<file path="src/rtl/riscv_cpu_pkg.sv">
// ----------------------------------------------------------------------------
// riscv_cpu_pkg
// Shared types and constants for the execute stage:
//   alu_op_e   - operation encoding driven by decode
//   ex_state_e - execute-stage sequencing states (IDLE / MUL / DONE)
//   CSR_*      - bit positions of the condition flags {ovf, carry, neg, zero}
//   make_flags - packs individual flags into the CSR vector
// ----------------------------------------------------------------------------
package riscv_cpu_pkg;

    typedef enum logic [3:0] {
        ALU_ADD  = 4'd0,
        ALU_SUB  = 4'd1,
        ALU_AND  = 4'd2,
        ALU_OR   = 4'd3,
        ALU_XOR  = 4'd4,
        ALU_SLL  = 4'd5,
        ALU_SRL  = 4'd6,
        ALU_SRA  = 4'd7,
        ALU_SLT  = 4'd8,
        ALU_SLTU = 4'd9,
        ALU_MUL  = 4'd10
    } alu_op_e;

    typedef enum logic [1:0] {
        IDLE = 2'd0,
        MUL  = 2'd1,
        DONE = 2'd2
    } ex_state_e;

    localparam int CSR_ZERO  = 0;
    localparam int CSR_NEG   = 1;
    localparam int CSR_CARRY = 2;
    localparam int CSR_OVF   = 3;

    function automatic logic [3:0] make_flags(input logic ovf, input logic carry,
                                              input logic neg, input logic zero);
        logic [3:0] f;
        f            = '0;
        f[CSR_ZERO]  = zero;
        f[CSR_NEG]   = neg;
        f[CSR_CARRY] = carry;
        f[CSR_OVF]   = ovf;
        return f;
    endfunction

endpackage

</file>
<file path="src/rtl/alu.sv">
// ----------------------------------------------------------------------------
// alu
// Shared single-cycle, purely combinational ALU.
// Ports:
//   op_i     - operation (alu_op_e); MUL and undefined codes give result 0
//   a_i, b_i - operands, DATA_WIDTH bits
//   result_o - result, DATA_WIDTH bits
//   csr_o    - flags {ovf, carry, neg, zero}; carry/ovf only meaningful for ADD/SUB
// ----------------------------------------------------------------------------
module alu
    import riscv_cpu_pkg::*;
#(
    parameter int DATA_WIDTH = 32
) (
    input  alu_op_e               op_i,
    input  logic [DATA_WIDTH-1:0] a_i,
    input  logic [DATA_WIDTH-1:0] b_i,
    output logic [DATA_WIDTH-1:0] result_o,
    output logic [3:0]            csr_o
);

    localparam int SH_W = $clog2(DATA_WIDTH);
    localparam int MSB  = DATA_WIDTH - 1;

    logic        [SH_W-1:0]       shamt;
    logic        [DATA_WIDTH:0]   sum;
    logic        [DATA_WIDTH:0]   diff;
    logic signed [DATA_WIDTH-1:0] a_s;
    logic signed [DATA_WIDTH-1:0] b_s;
    logic                         carry;
    logic                         ovf;

    always_comb begin
        shamt    = b_i[SH_W-1:0];
        a_s      = a_i;
        b_s      = b_i;
        sum      = {1'b0, a_i} + {1'b0, b_i};
        // Extra bit of the subtraction is the borrow, reported as carry for SUB.
        diff     = {1'b0, a_i} - {1'b0, b_i};
        result_o = '0;
        carry    = 1'b0;
        ovf      = 1'b0;
        case (op_i)
            ALU_ADD: begin
                result_o = sum[DATA_WIDTH-1:0];
                carry    = sum[DATA_WIDTH];
                ovf      = (a_i[MSB] == b_i[MSB]) && (result_o[MSB] != a_i[MSB]);
            end
            ALU_SUB: begin
                result_o = diff[DATA_WIDTH-1:0];
                carry    = diff[DATA_WIDTH];
                ovf      = (a_i[MSB] != b_i[MSB]) && (result_o[MSB] != a_i[MSB]);
            end
            ALU_AND:  result_o = a_i & b_i;
            ALU_OR:   result_o = a_i | b_i;
            ALU_XOR:  result_o = a_i ^ b_i;
            ALU_SLL:  result_o = a_i << shamt;
            ALU_SRL:  result_o = a_i >> shamt;
            ALU_SRA:  result_o = a_s >>> shamt;
            ALU_SLT:  result_o = {{(DATA_WIDTH-1){1'b0}}, (a_s < b_s)};
            ALU_SLTU: result_o = {{(DATA_WIDTH-1){1'b0}}, (a_i < b_i)};
            default:  result_o = '0;
        endcase
        csr_o = make_flags(ovf, carry, result_o[MSB], (result_o == '0));
    end

endmodule

</file>
<file path="src/rtl/mul_iter.sv">
// ----------------------------------------------------------------------------
// mul_iter
// Iterative shift-add multiplier, one partial product per cycle, DATA_WIDTH
// steps. Produces the low DATA_WIDTH bits of the unsigned product.
// Ports:
//   clk_i, rst_i - clock, synchronous active-high reset
//   abort_i      - stop an in-progress multiply
//   start_i      - latch a_i/b_i, clear the accumulator, begin stepping
//   a_i, b_i     - operands
//   done_o       - high during the final step; product_o is final the cycle after
//   product_o    - accumulator (low DATA_WIDTH bits of a*b once finished)
// ----------------------------------------------------------------------------
module mul_iter #(
    parameter int DATA_WIDTH = 32
) (
    input  logic                  clk_i,
    input  logic                  rst_i,
    input  logic                  abort_i,
    input  logic                  start_i,
    input  logic [DATA_WIDTH-1:0] a_i,
    input  logic [DATA_WIDTH-1:0] b_i,
    output logic                  done_o,
    output logic [DATA_WIDTH-1:0] product_o
);

    localparam int CNT_W = $clog2(DATA_WIDTH);

    logic [DATA_WIDTH-1:0] mcand_q;
    logic [DATA_WIDTH-1:0] mplier_q;
    logic [DATA_WIDTH-1:0] acc_q;
    logic [CNT_W-1:0]      cnt_q;
    logic                  run_q;

    assign done_o    = run_q && (cnt_q == CNT_W'(DATA_WIDTH - 1));
    assign product_o = acc_q;

    always_ff @(posedge clk_i) begin
        if (rst_i) begin
            run_q    <= 1'b0;
            cnt_q    <= '0;
            acc_q    <= '0;
            mcand_q  <= '0;
            mplier_q <= '0;
        end else if (abort_i) begin
            run_q <= 1'b0;
            cnt_q <= '0;
        end else if (start_i) begin
            mcand_q  <= a_i;
            mplier_q <= b_i;
            acc_q    <= '0;
            cnt_q    <= '0;
            run_q    <= 1'b1;
        end else if (run_q) begin
            // Bits shifted past the top of mcand only affect the discarded high half.
            if (mplier_q[0]) begin
                acc_q <= acc_q + mcand_q;
            end
            mcand_q  <= mcand_q << 1;
            mplier_q <= mplier_q >> 1;
            cnt_q    <= cnt_q + 1'b1;
            if (done_o) begin
                run_q <= 1'b0;
            end
        end
    end

endmodule

</file>
<file path="src/rtl/ex_stage_hs.sv">
// ----------------------------------------------------------------------------
// ex_stage_hs
// Elastic execute stage between decode and memory. Accepts one op per cycle
// over valid/ready, evaluates single-cycle ALU ops, optionally runs an
// iterative multiply, and holds the result plus pipeline sidecar in an output
// register with back-pressure and flush.
//
// Build option: define EX_MUL_EN to build the iterative multiplier and the
// MUL/DONE sequencing. Without it ALU_MUL completes in one cycle with result 0
// and busy_o is tied low.
//
// Ports:
//   clk_i, rst_i                       clock, synchronous active-high reset
//   in_valid_i / in_ready_o            upstream handshake
//   flush_i                            drop the buffered result and any multiply
//   pc_i, instr_rdata_i, branch_addr_i sidecar in (32 bits each)
//   data_a_i, data_b_i, alu_op_i       operands and operation
//   branch_mux_i                       sidecar in (2 bits)
//   out_valid_o / out_ready_i          downstream handshake
//   pc_o, instr_rdata_o, branch_addr_o registered sidecar
//   data_a_o, data_b_o, alu_result_o   registered operands and result
//   csr_o                              registered flags {ovf, carry, neg, zero}
//   branch_mux_o                       registered sidecar
//   busy_o                             multiply in progress
// ----------------------------------------------------------------------------
module ex_stage_hs
    import riscv_cpu_pkg::*;
#(
    parameter int DATA_WIDTH = 32,
    parameter int CSR_WIDTH  = 4
) (
    input  logic                  clk_i,
    input  logic                  rst_i,
    input  logic                  in_valid_i,
    output logic                  in_ready_o,
    input  logic                  flush_i,
    input  logic [31:0]           pc_i,
    input  logic [31:0]           instr_rdata_i,
    input  logic [31:0]           branch_addr_i,
    input  logic [DATA_WIDTH-1:0] data_a_i,
    input  logic [DATA_WIDTH-1:0] data_b_i,
    input  alu_op_e               alu_op_i,
    input  logic [1:0]            branch_mux_i,
    output logic                  out_valid_o,
    input  logic                  out_ready_i,
    output logic [31:0]           pc_o,
    output logic [31:0]           instr_rdata_o,
    output logic [31:0]           branch_addr_o,
    output logic [DATA_WIDTH-1:0] data_a_o,
    output logic [DATA_WIDTH-1:0] data_b_o,
    output logic [DATA_WIDTH-1:0] alu_result_o,
    output logic [CSR_WIDTH-1:0]  csr_o,
    output logic [1:0]            branch_mux_o,
    output logic                  busy_o
);

    // Output register
    logic                  out_valid_q;
    logic [31:0]           pc_q, instr_q, baddr_q;
    logic [DATA_WIDTH-1:0] a_q, b_q, res_q;
    logic [CSR_WIDTH-1:0]  csr_q;
    logic [1:0]            bmux_q;

    // Next values for the output register
    logic [31:0]           pc_d, instr_d, baddr_d;
    logic [DATA_WIDTH-1:0] a_d, b_d, res_d;
    logic [CSR_WIDTH-1:0]  csr_d;
    logic [1:0]            bmux_d;

    logic [DATA_WIDTH-1:0] alu_res;
    logic [3:0]            alu_csr;
    logic                  out_free;
    logic                  idle;
    logic                  is_mul;
    logic                  accept;
    logic                  load_alu;
    logic                  load_mul;
    logic                  load;

    alu #(.DATA_WIDTH(DATA_WIDTH)) u_alu (
        .op_i     (alu_op_i),
        .a_i      (data_a_i),
        .b_i      (data_b_i),
        .result_o (alu_res),
        .csr_o    (alu_csr)
    );

    // The output slot can take a new value if empty or being drained this edge.
    assign out_free   = !out_valid_q || out_ready_i;
    assign in_ready_o = !rst_i && !flush_i && idle && out_free;
    assign accept     = in_valid_i && in_ready_o;
    assign load_alu   = accept && !is_mul;
    assign load       = load_alu || load_mul;

`ifdef EX_MUL_EN
    ex_state_e             state_q;
    logic [31:0]           h_pc_q, h_instr_q, h_baddr_q;
    logic [DATA_WIDTH-1:0] h_a_q, h_b_q;
    logic [1:0]            h_bmux_q;
    logic                  mul_start;
    logic                  mul_done;
    logic [DATA_WIDTH-1:0] mul_prod;

    assign idle      = (state_q == IDLE);
    assign is_mul    = (alu_op_i == ALU_MUL);
    assign mul_start = accept && is_mul;
    assign load_mul  = (state_q == DONE) && out_free;
    assign busy_o    = (state_q != IDLE);

    mul_iter #(.DATA_WIDTH(DATA_WIDTH)) u_mul (
        .clk_i     (clk_i),
        .rst_i     (rst_i),
        .abort_i   (flush_i),
        .start_i   (mul_start),
        .a_i       (data_a_i),
        .b_i       (data_b_i),
        .done_o    (mul_done),
        .product_o (mul_prod)
    );

    // Sequencing FSM; the sidecar of a multiply is held here until DONE.
    always_ff @(posedge clk_i) begin
        if (rst_i) begin
            state_q   <= IDLE;
            h_pc_q    <= '0;
            h_instr_q <= '0;
            h_baddr_q <= '0;
            h_a_q     <= '0;
            h_b_q     <= '0;
            h_bmux_q  <= '0;
        end else if (flush_i) begin
            state_q <= IDLE;
        end else begin
            case (state_q)
                IDLE: begin
                    if (mul_start) begin
                        state_q   <= MUL;
                        h_pc_q    <= pc_i;
                        h_instr_q <= instr_rdata_i;
                        h_baddr_q <= branch_addr_i;
                        h_a_q     <= data_a_i;
                        h_b_q     <= data_b_i;
                        h_bmux_q  <= branch_mux_i;
                    end
                end
                MUL: begin
                    if (mul_done) begin
                        state_q <= DONE;
                    end
                end
                DONE: begin
                    if (out_free) begin
                        state_q <= IDLE;
                    end
                end
                default: state_q <= IDLE;
            endcase
        end
    end
`else
    assign idle     = 1'b1;
    assign is_mul   = 1'b0;
    assign load_mul = 1'b0;
    assign busy_o   = 1'b0;
`endif

    always_comb begin
        pc_d    = pc_i;
        instr_d = instr_rdata_i;
        baddr_d = branch_addr_i;
        a_d     = data_a_i;
        b_d     = data_b_i;
        bmux_d  = branch_mux_i;
        res_d   = alu_res;
        csr_d   = alu_csr;
`ifdef EX_MUL_EN
        if (state_q == DONE) begin
            pc_d    = h_pc_q;
            instr_d = h_instr_q;
            baddr_d = h_baddr_q;
            a_d     = h_a_q;
            b_d     = h_b_q;
            bmux_d  = h_bmux_q;
            res_d   = mul_prod;
            csr_d   = make_flags(1'b0, 1'b0, mul_prod[DATA_WIDTH-1], (mul_prod == '0));
        end
`endif
    end

    // Flush beats any load; a simultaneous drain and load keeps out_valid high.
    always_ff @(posedge clk_i) begin
        if (rst_i) begin
            out_valid_q <= 1'b0;
            pc_q        <= '0;
            instr_q     <= '0;
            baddr_q     <= '0;
            a_q         <= '0;
            b_q         <= '0;
            res_q       <= '0;
            csr_q       <= '0;
            bmux_q      <= '0;
        end else if (flush_i) begin
            out_valid_q <= 1'b0;
        end else if (load) begin
            out_valid_q <= 1'b1;
            pc_q        <= pc_d;
            instr_q     <= instr_d;
            baddr_q     <= baddr_d;
            a_q         <= a_d;
            b_q         <= b_d;
            res_q       <= res_d;
            csr_q       <= csr_d;
            bmux_q      <= bmux_d;
        end else if (out_ready_i) begin
            out_valid_q <= 1'b0;
        end
    end

    assign out_valid_o   = out_valid_q;
    assign pc_o          = pc_q;
    assign instr_rdata_o = instr_q;
    assign branch_addr_o = baddr_q;
    assign data_a_o      = a_q;
    assign data_b_o      = b_q;
    assign alu_result_o  = res_q;
    assign csr_o         = csr_q;
    assign branch_mux_o  = bmux_q;

endmodule

</file>
<file path="config.mk">
export PLATFORM = ihp-sg13g2
export DESIGN_NAME = ex_stage_hs
export DESIGN_NICKNAME = d
export VERILOG_FILES = /design/src/rtl/riscv_cpu_pkg.sv /design/src/rtl/alu.sv /design/src/rtl/mul_iter.sv /design/src/rtl/ex_stage_hs.sv
export SDC_FILE = /design/constraint.sdc
export NUM_CORES = 1
export LEC_CHECK = 0
export BUFFER_PORTS_ARGS = -buffer_cell sg13g2_buf_2
export CORE_UTILIZATION = 53
export DETAILED_ROUTE_END_ITERATION = 10
export HOLD_SLACK_MARGIN = 0.02
export PLACE_DENSITY = 0.85
export SLEW_MARGIN = 25
export SYNTH_ARGS = -nofsm -noshare
export SYNTH_HDL_FRONTEND = slang
export SYNTH_SLANG_ARGS = --single-unit
</file>
<file path="constraint.sdc">
create_clock -name clk_i -period 4.39 [get_ports clk_i]
set_input_delay 0.2195 -clock clk_i [delete_from_list [all_inputs] [get_ports clk_i]]
set_output_delay 0.2195 -clock clk_i [all_outputs]
set_load 0.02 [all_outputs]
</file>
## Yosys cells after proc, flatten, opt, wreduce, memory -nomap -nowiden

Cells that the tools add are included.

- Logic and storage cells: 52
- Output and inout port bits: 201
- Bits in registers: 199
- Bits of input ports: 171

- Bitwise logic cells: 4
- Reductions and logical operators: 14
- Shifts and indexed selects: 3
- Order comparisons: 2
- $add $sub $neg: 2
- Multiplexer cells: 5
- Equal/unequal tests: 13

Operators by type and width:

| cell | number |
|---|---|
| 32-bit case mux with 10 select lines | 1 |
| 32-bit less-than comparator | 2 |
| 32-bit by 32-bit adder with 33-bit output | 1 |
| 32-bit by 32-bit subtractor with 33-bit output | 1 |
| 32-bit AND | 1 |
| 32-bit logical NOT | 1 |
| 32-bit OR | 1 |
| 32-bit by 5-bit << shifter with 32-bit output | 1 |
| 32-bit by 5-bit >> shifter with 32-bit output | 1 |
| 32-bit by 5-bit >>> shifter with 32-bit output | 1 |
| 32-bit bitwise XOR | 1 |
| 4-bit by 3-bit equality test with 1-bit output, second input constant | 4 |
| 4-bit by 2-bit equality test with 1-bit output, second input constant | 2 |
| 4-bit equality test, second input constant | 2 |
| 1-bit logical AND | 5 |
| 4-bit by 1-bit equality test with 1-bit output, second input constant | 1 |
| 4-bit logical NOT | 1 |
| 1-bit case mux with 2 select lines | 2 |
| 1-bit logical NOT | 3 |
| 1-bit inequality test | 3 |
| 1-bit 2-to-1 mux | 2 |
| 2-bit AND reduction | 1 |
| 2-bit nonzero test | 1 |
| 2-bit OR reduction | 1 |
| other kinds (3) | 3 |

## Logic depth before layout (Yosys ltp)

Gate-level depths: netlist of run 1.

- Depth after elaboration: 5
- Gate-level depth with buffers: 23
- Gate-level depth less buffers: 16

## Cells and area by module

From an unflattened synthesis of run 1, not the netlist that was laid out.

- Cell total of the unflattened synthesis: 2382
- Area, all modules: 34936.6 um2

By module, submodules not included:

| module | cells an instance | times used | area each (um2) | seq. area each (um2) |
|---|---|---|---|---|
| alu | 1734 | 1 | 19102.3 | 0.0 |
| ex_stage_hs | 648 | 1 | 15834.3 | 9748.8 |

## Least setup slack after synthesis of run 1

Ideal clock, no wire load.

- Path kind: input port to flip-flop
- From: in data_b_i[0]
- To: reg csr_q[0] (netlist: csr_o[0])
- Path slack: 1635 ps
- Arrival time: 2626 ps
- Required time: 4261 ps
- Buffers on the path: 5
- Stages: 16
- Library setup time: 129 ps
- Cell sequence: buf_8 buf_2 buf_1 buf_1 buf_1 mux4_1 a21oi_1 o21ai_1 a22oi_1 nand3_1 a221oi_1 nand2_1 or2_1 nor4_1 nand4_1 o21ai_1

- Cells in the longest elaborated chain, start to end: 3
- Elaborated cells between the ends (all ways): 12
- Classes of those cells: add/sub: 2; order compare: 2; shift: 3; mux: 1; bitwise: 3; reduce/logical: 1

Ends and longest elaborated chain:

| element | RTL line | source |
|---|---|---|
| start, declared | ex_stage_hs.sv:41 | `input logic [DATA_WIDTH-1:0] data_b_i,` |
| 32-bit by 32-bit subtractor with 33-bit output, or another cell as far along | alu.sv:39 | `diff = {1'b0, a_i} - {1'b0, b_i};` |
| 32-bit case mux with 10 select lines * | alu.sv:43 | `case (op_i)` |
| 32-bit logical NOT * | alu.sv:64 | `csr_o = make_flags(ovf, carry, result_o[MSB], (result_o == '0));` |
| end signal, assigned | ex_stage_hs.sv:212 | `csr_q <= csr_d;` |
| end, declared | ex_stage_hs.sv:61 | `logic [CSR_WIDTH-1:0] csr_q;` |

Every way passes the cells marked *; elsewhere a longest branch is shown, timed or not.
A chain may end at the register's enable or synchronous reset.

## Worst setup path after layout of run 1

- From: in data_b_i[2]
- To: reg csr_q[0] (netlist: csr_o[0])

The elaborated chain is that of the path after synthesis.

==> results of run 1 <==
layout by cell type (no fill, tap or decap), types with 35 or more instances in the layout:
cell type	n
mux4_1	35
buf_2	372
tiehi	198
nand2_1	447
a21oi_1	319
nand3_1	48
and2_1	56
a221oi_1	68
buf_1	279
nor2_1	182
nand2b_1	49
nor3_1	53
dfrbpq_1	198
nor2b_1	44
mux2_1	111
dlygate4sd3_1	102
inv_1	49
a22oi_1	40
o21ai_1	159
routing by layer:
| metal | global-route usage (%) | vias to the layer above |
|---|---|---|
| Metal2 | 39.0 | 9630 |
| Metal4 | 3.12 | 108 |
| Metal5 | 0.456 | - |
| Metal3 | 25.8 | 1817 |
| Metal1 | - | 9428 |
power by group through the flow:
stage	clock network, mW	logic [mW]	registers (mW)
3_5_place_dp	0	0.956	2.56
3_3_place_gp	0	0.935	2.55
5_1_grt	1.78	1.14	2.54
6_report	1.70	1.07	2.54
4_1_cts	1.69	1.02	2.53
2_1_floorplan	0	0.643	2.59
flip-flops by register name (all words and copies together), names as in the netlist:
signal,flops
data_a_o,32
alu_result_o,31
branch_addr_o,32
instr_rdata_o,32
out_valid_o,1
branch_mux_o,2
data_b_o,32
csr_o,4
pc_o,32
final cells by class:
cell class | instances | area (µm²)
sequential | 198 | 9700
fill | 2787 | 18900
multi-input combinational | 1799 | 18300
clock inverter | 6 | 32.7
tie | 199 | 1440
inverter | 43 | 234
clock buffer | 49 | 1500
timing repair buffer | 753 | 7070
final timing paths:
check	startpoint	endpoint	slack, ns
worst max-delay path	data_b_i[2]	csr_o[0]	0.59
worst min register to register	data_b_o[11]	data_b_o[11]	0.30
worst max register to register	out_valid_o	csr_o[0]	1.59
worst min-delay path	pc_i[21]	pc_o[21]	0.05
metrics by stage:
stage          hold slack (ns)  std cells  setup WS [ns]
2_1_floorplan            0.278       2538           1.63
3_3_place_gp             0.285       2890          0.737
3_5_place_dp             0.289       2890          0.694
4_1_cts                 0.0207       3047          0.809
5_1_grt                 0.0297       3047          0.458
6_report                0.0457       3047          0.594
logic make-up (layout without fill, tap and decap cells):
group	Yosys count	in the layout	share of synthesized area (%)
flip-flops	198	198	31.6
AND/OR/NAND/NOR	982	982	26.1
AO/OA/AOI/OAI	619	619	20.1
other	2	199	0.0473
multiplexers	146	146	10.9
XOR/XNOR	52	52	2.46
buffers and inverters	342	851	8.76
repair_timing:
action,in CTS,in global routing
hold buffers,102,0
endpoints found under the hold margin,101,0
resized for setup,0,0
worst max-delay path, stage by stage:
cell and delay [ns]:
dlygate4sd3_1 0.35, buf_2 0.10, buf_1 0.15, or2_1 0.19, nand2b_1 0.12, and4_1 0.18, nor2b_1 0.09, a221oi_1 0.36
buf_1 0.26, a221oi_1 0.15, o21ai_1 0.20, a22oi_1 0.11, a221oi_1 0.19, xnor2_1 0.14, a221oi_1 0.27, and3_1 0.18
nand4_1 0.18, nor4_1 0.29, nand4_1 0.17, o21ai_1 0.11
==> metrics, run 1 <==
Placer Congestion about 0.66; switch share 24.0%; area grow syn2layout 24.7%; max layer used Metal5; setup repair after global routing missed its margin false; average size of a mapped cell about 13 µm²; via count 21,000; worst slew pin tran 0.655 ns; R2R cell count 14; Slew HR about three quarters; fin util 66.9%; Leak 1440 nW; crit path capture type flop; setup TNS 0 ns; Reg power frac a little under half; Data arrival, critical path 4.04 ns; Tapcells 0; mapped cell area 30,700 µm²; Clk Latency, worst-skew pair around 0.38 ns; Die Wd 276 µm; hold depth 3; total track usage 16.7%; startpoint types input port; hold crit path type in -> reg; I/O pins 372; CTS buffer count 49; ranking of synthesized cells by area dfrbpq_1 (32%), nand2_1 (11%), a21oi_1 (9.4%), mux2_1 (6.6%), buf_1 (5.7%); post-layout min period 3.80 ns; Initial Utilization approximately 54%; DRT Metal2 WL 41,800 µm; Cell Pwr Density 139 nW/µm²; most common flop cell mapped by yosys dfrbpq_1; Logic pwr share 20.2%; share of post-route cells with drive strength above 1 between 10 and 15%; Max Freq around 260 MHz; Clock transition at path regs 0.03 ns; Seq cells post-synth 198; violated checks max-fanout violations; WP data required 4.64 ns; clock buffer depth 3; Crit Path Category in -> reg; Synth warnings 1; status finished, violations left; CTS tree built; max-fanout violation count 1; port bufs 370; Tot Pwr ~5.3 mW; top cell type by total area after synthesis dfrbpq_1; via/cell ratio 6.89; peak supply drop 2.53 mV; ANT nets after route 0; Clk pwr share roughly 32%; WL final 99,900 µm; post-CTS setup buffers 0; Final Hold Vio Count 0; part of the Yosys area used for sequential elements 31.6%; Initial DRC Count ~2,500; max-cap violations 0; hpwl dp 75,500 µm; standard-cell rows 63; core area 57,200 µm²; Ant. Diodes 0; drt first pass iters 5; clk sinks 198; crit share post-route 86.5%; Yosys cell types 37; nets 3,214; placement-stage cell area 35,100 µm²; DIE AREA about 76,000 µm²; Die Ht 276 µm; drc violations 0; Metal4 wire len 12,800 µm; H-tree depth 5; Internal Power 4.03 mW; Net Sw Power between 1 and 1.5 mW; Root Buffer buf_8; largest net degree at the start of global routing 17; top cells by count, synth nand2_1 (447), a21oi_1 (319), buf_1 (240); post-synth top area share 31.6%; crit-path max FO 7; first-pass GRT wire length 147,000 µm; clk_skew approximately 0.0080 ns; count leader, synth nand2_1; initial antenna violation count 0; final setup vio count 0; vias in the first global route a little under 20,000; DR WL/cell 32.8 µm; Non-Filler Cell Area, Final 38,300 µm²; total grt overflow 0; Metal3 WL 44,100 µm; synthesized netlist cell count around 2,300; Final Max Slew Viols 0
Note: power is estimated with default switching activity, not from simulation.
==> inputs of run 2 (changes only) <==
- PLACE_DENSITY: 0.85 -> 0.77
==> metrics, run 2 (same netlist as run 1, synthesis figures left out) <==
Leak 1410 nW; crit-path max FO 8; ANT nets after route 0; status finished, violations left; max-fanout violation count 1; largest net degree at the start of global routing 17; hpwl dp 74,000 µm; hold_buf cts 105; total track usage 16.1%; setup TNS 0 ns; H-tree depth 5; switch share 23.7%; Non-Filler Cell Area, Final between 30,000 and 40,000 µm²; CTS tree built; DR WL/cell 31.8 µm; dpl cells just under 3,000; clk sinks around 200; Ant. Diodes 0; peak supply drop 3.75 mV; standard-cell rows 63; post-CTS setup buffers 0; Logic pwr share around a fifth; Internal Power just over 4 mW; vias in the first global route 19,200; hold crit path type in -> reg; core area 57,200 µm²; via/cell ratio 6.69; fill count 2,860; drt first pass iters 5; initial antenna violation count 0; post_cts resized 0; DIE AREA 75,900 µm²; clock buffer depth 3; violated checks max-fanout violations; Initial Utilization a little over half; Clk Latency, worst-skew pair roughly 0.39 ns; drc violations 0; port bufs 370; Tapcells 0; area grow syn2layout 24.9%; Reg power frac between 40% and 50%; Max Freq 280 MHz; WL final approximately 97,000 µm; clk_skew 0.0140 ns; Root Buffer buf_8; total grt overflow 0; Data arrival, critical path 3.83 ns; commonest non-fill, non-tap cell in the layout nand2_1; final setup vio count 0; Die Ht between 200 and 300 µm; Clk pwr share 32.0%; Slew HR between 60% and 70%; worst slew pin tran 0.852 ns; non-filler cells, final 3,049; Die Wd 276 µm; Tot Pwr 5.29 mW; first-pass GRT wire length 143,000 µm; nets 3,216; post-layout min period 3.57 ns; I/O pins between 300 and 400; share of post-route cells with drive strength above 1 13.9%; crit path capture type flop; Initial DRC Count 2,319; Net Sw Power 1.25 mW; Final Hold Vio Count 0; WP data required 4.64 ns; Crit Path Category in -> reg; startpoint types input port; Final Max Slew Viols 0; most frequent cells in the layout nand2_1 (447), buf_2 (370), a21oi_1 (319); crit share post-route about four fifths; Clock transition at path regs 0.03 ns; CTS buffer count between 40 and 50; max-cap violations 0; Cell Pwr Density 138 nW/µm²; setup repair after global routing missed its margin false; Placer Congestion 0.641; via count 20,400; placement-stage cell area 35,000 µm²
==> run 2: through the flow <==
step                      worst slack [ns]  hold slack (ns)  utilization (%)
after floorplan                       1.63            0.278                -
final                                0.815           0.0470             67.0
after global placement               0.873            0.283             61.3
after CTS                             1.02           0.0207             67.0
after global routing                 0.585           0.0270             67.0
after detailed placement             0.776            0.287             61.3
==> run 2: cell type report <==
| class | count | area (µm²) | area share [%] |
|---|---|---|---|
| Inverter | 43 | 234 | 0.611 |
| Timing Repair Buffer | 755 | 7110 | 18.6 |
| Clock inverter | 6 | 32.7 | 0.0853 |
| Clock buffer | 49 | 1500 | 3.93 |
| Multi-Input combinational cell | 1799 | 18300 | 47.7 |
| Tie cell | 199 | 1440 | 3.77 |
| Sequential cell | 198 | 9700 | 25.3 |
==> run 2: final timing paths <==
kind | from | endpoint | slack, ns | depth (start not counted)
min | data_a_i[8] | data_a_o[8] | 0.05 | 3
max | data_b_i[5] | csr_o[0] | 0.82 | 19
max reg2reg | out_valid_o | csr_o[0] | 1.77 | 14
min reg2reg | branch_addr_o[25] | branch_addr_o[25] | 0.29 | 2
==> run 2: routing by layer <==
| layer | wire length (µm) | track usage [%] | vias up | share of wire [%] |
|---|---|---|---|---|
| Metal1 | - | - | 9429 | - |
| Metal5 | 905 | 0.0994 | - | 0.93 |
| Metal4 | 9790 | 1.79 | 106 | 10 |
| Metal2 | 42600 | 38.1 | 9383 | 44 |
| Metal3 | 43600 | 25.8 | 1474 | 45 |
==> run 2: critical path: stages <==
cell and delay, ns:
dlygate4sd3_1 0.35, buf_2 0.08, buf_1 0.15, a21oi_1 0.15, nand3_1 0.09, o21ai_1 0.12, or4_1 0.28, a221oi_1 0.26
nor4_1 0.14, nor3_1 0.44, a221oi_1 0.20, o21ai_1 0.17, nand3b_1 0.20, a21o_1 0.17, a21oi_1 0.10, mux2_1 0.18
a221oi_1 0.25, nand4_1 0.18, o21ai_1 0.11
==> run 2: power groups by stage <==
stage | logic, mW | registers (mW) | clock network, mW
floorplan | 0.643 | 2.59 | 0
global placement | 0.940 | 2.55 | 0
detailed placement | 0.956 | 2.56 | 0
CTS | 1.02 | 2.53 | 1.70
global route | 1.13 | 2.54 | 1.78
finish | 1.06 | 2.53 | 1.69
==> inputs of run 3 (changes only) <==
- CORE_UTILIZATION: 53 -> 52
- PLACE_DENSITY: 0.77 -> 0.79
- clock period: 4.39 -> 3.1 ns (I/O delays scaled with it)
==> metrics, run 3 (same netlist as run 1, synthesis figures left out) <==
RR Endpoint csr_o[0]; dpl cells ~3,000; WL final 101,000 µm; Worst path max stage delay around 0.36 ns; Ant. Diodes 0; Worst Setup SP data_a_i[16]; clk sinks 198; Worst Hold Path EP data_a_o[7]; WP data required about 3.4 ns; peak supply drop 5.73 mV; clk_skew 0.00990 ns; standard-cell rows 63; Max Freq 331 MHz; Placer Congestion 0.684; violated checks max-fanout violations; Die Ht 278 µm; Clock transition at path regs 0.03 ns; status finished, violations left; reg2reg setup slack 0.60 ns; fin util 69.3%; Reg2Reg Launch Point out_valid_o; H-tree depth 5; total track usage 16.5%; drt first pass iters 5; commonest non-fill, non-tap cell in the layout nand2_1; Tot Pwr between 7 and 8 mW; hpwl dp 77,000 µm; Die Wd between 200 and 300 µm; crit share post-route between 90 and 100%; Tapcells 0; ANT nets after route 0; Leak 1390 nW; first-pass GRT wire length 148,000 µm; non-filler cells, final 3,211; most frequent cells in the layout nand2_1 (447), buf_2 (397), buf_1 (373); crit path capture type flop; Final Hold Vio Count 0; Slew HR about three quarters; final setup vio count 0; critical path's slowest cell dlygate4sd3_1; CP Cell Sequence dlygate4sd3_1 > buf_2 > xnor2_1 > or4_1 > nand4_1 > a22oi_1 > buf_2 > nor4_1 > a221oi_1 > buf_4 > o21ai_1 > buf_2 > a221oi_1 > o21ai_1 > nand3b_1 > buf_2 > a21oi_2 > a22oi_1 > mux2_1 > a221oi_1 > buf_1 > buf_1 > o21ai_1 > and2_1; startpoint types input port; via/cell ratio between 6 and 7; DIE AREA 77,200 µm²; nets approximately 3,400; CTS buffer count 49; Metal4 wire len 10,500 µm; hold crit path type in -> reg; core area between 50,000 and 60,000 µm²; crit-path max FO 6; I/O pins around 370; Final Max Slew Viols 0; Data arrival, critical path 3.29 ns; R2R cell count 14; drc violations 0; port bufs 370; max-fanout violation count 1; Clk Latency, worst-skew pair 0.39 ns; fill count roughly 2,800; vias in the first global route 20,100; Cell Pwr Density between 150 and 200 nW/µm²; area grow syn2layout 30.4%; DRT Metal2 WL 44,500 µm; post-layout min period 3.03 ns; CTS tree built; Crit Path Category in -> reg; max-cap violations 0; initial antenna violation count 0; Initial DRC Count 2,164; clock buffer depth 3; Crit path top cell by count buf_2; total grt overflow 0; Initial Utilization 53.1%; hold depth 3; worst slew pin tran between 0.6 and 0.7 ns; via count 21,100; share of post-route cells with drive strength above 1 14.9%; hold_sp data_a_i[7]; largest net degree at the start of global routing 17; Metal3 WL around 45,000 µm; DR WL/cell 31.4 µm; Root Buffer buf_8
==> run 3: changes by cell type in the layout (fill, tap and decap cells not counted), sizes merged <==
cell / previous run / this run
buf: 698 / 828
dlygate4sd3: 106 / 137
dlygate4sd2: 0 / 1
==> run 3: per-layer routing <==
layer	global-route usage (%)	vias to the layer above	part of all wire, %
Metal5	0.233	-	0.75
Metal4	2.24	70	10
Metal3	26.4	1528	45
Metal2	38.7	9733	44
Metal1	-	9748	-
==> run 3: worst max path at each step <==
stage	end	slack, ns	depth (start not counted)
4_1_cts	csr_o[0]	0.004	19
5_1_grt	csr_o[1]	-0.03	24
6_report	csr_o[1]	0.07	24
2_1_floorplan	csr_o[0]	0.41	16
3_3_place_gp	csr_o[0]	-0.06	19
3_5_place_dp	csr_o[0]	-0.07	19
==> run 3: stage by stage <==
step / cell area, µm² / setup TNS (ns) / setup WS [ns] / hold slack (ns)
final: 40000 / 0 / 0.0744 / 0.0598
after global routing: 40000 / -0.0643 / -0.0313 / 0.0229
after CTS: 39700 / 0 / 0.00424 / 0.0271
after detailed placement: 35900 / -0.0717 / -0.0717 / 0.290
after global placement: 35900 / -0.0581 / -0.0581 / 0.283
after floorplan: 32100 / 0 / 0.409 / 0.213
==> run 3: cell type report <==
class | instances | area, µm² | area share, %
Sequential cell | 198 | 9700 | 24.3
Timing Repair Buffer | 917 | 8700 | 21.8
Tie cell | 199 | 1440 | 3.61
Clock inverter | 6 | 32.7 | 0.0817
Inverter | 43 | 238 | 0.594
Multi-Input combinational cell | 1799 | 18400 | 46.0
Clock buffer | 49 | 1500 | 3.76
==> run 3: power breakdown <==
group	internal (mW)	total (mW)	switching [mW]
Clock	1.54	2.40	0.861
Sequential	3.56	3.59	0.0296
Combinational	0.685	1.62	0.938
==> run 3: repair_timing <==
| item | in CTS | in global routing |
|---|---|---|
| setup endpoints to repair | 0 | 7 |
| gates resized for setup | 0 | 32 |
| endpoints found under the hold margin | 135 | 0 |
| hold buffers | 138 | 0 |
| setup buffers | 0 | 19 |
==> run 3: critical path, delay by kind of cell <==
kind	cells	cell delay [ns]
AO/OA/AOI/OAI	9	1.02
XOR/XNOR	1	0.12
buffers and inverters	8	1.13
multiplexers	1	0.16
AND/OR/NAND/NOR	5	0.68
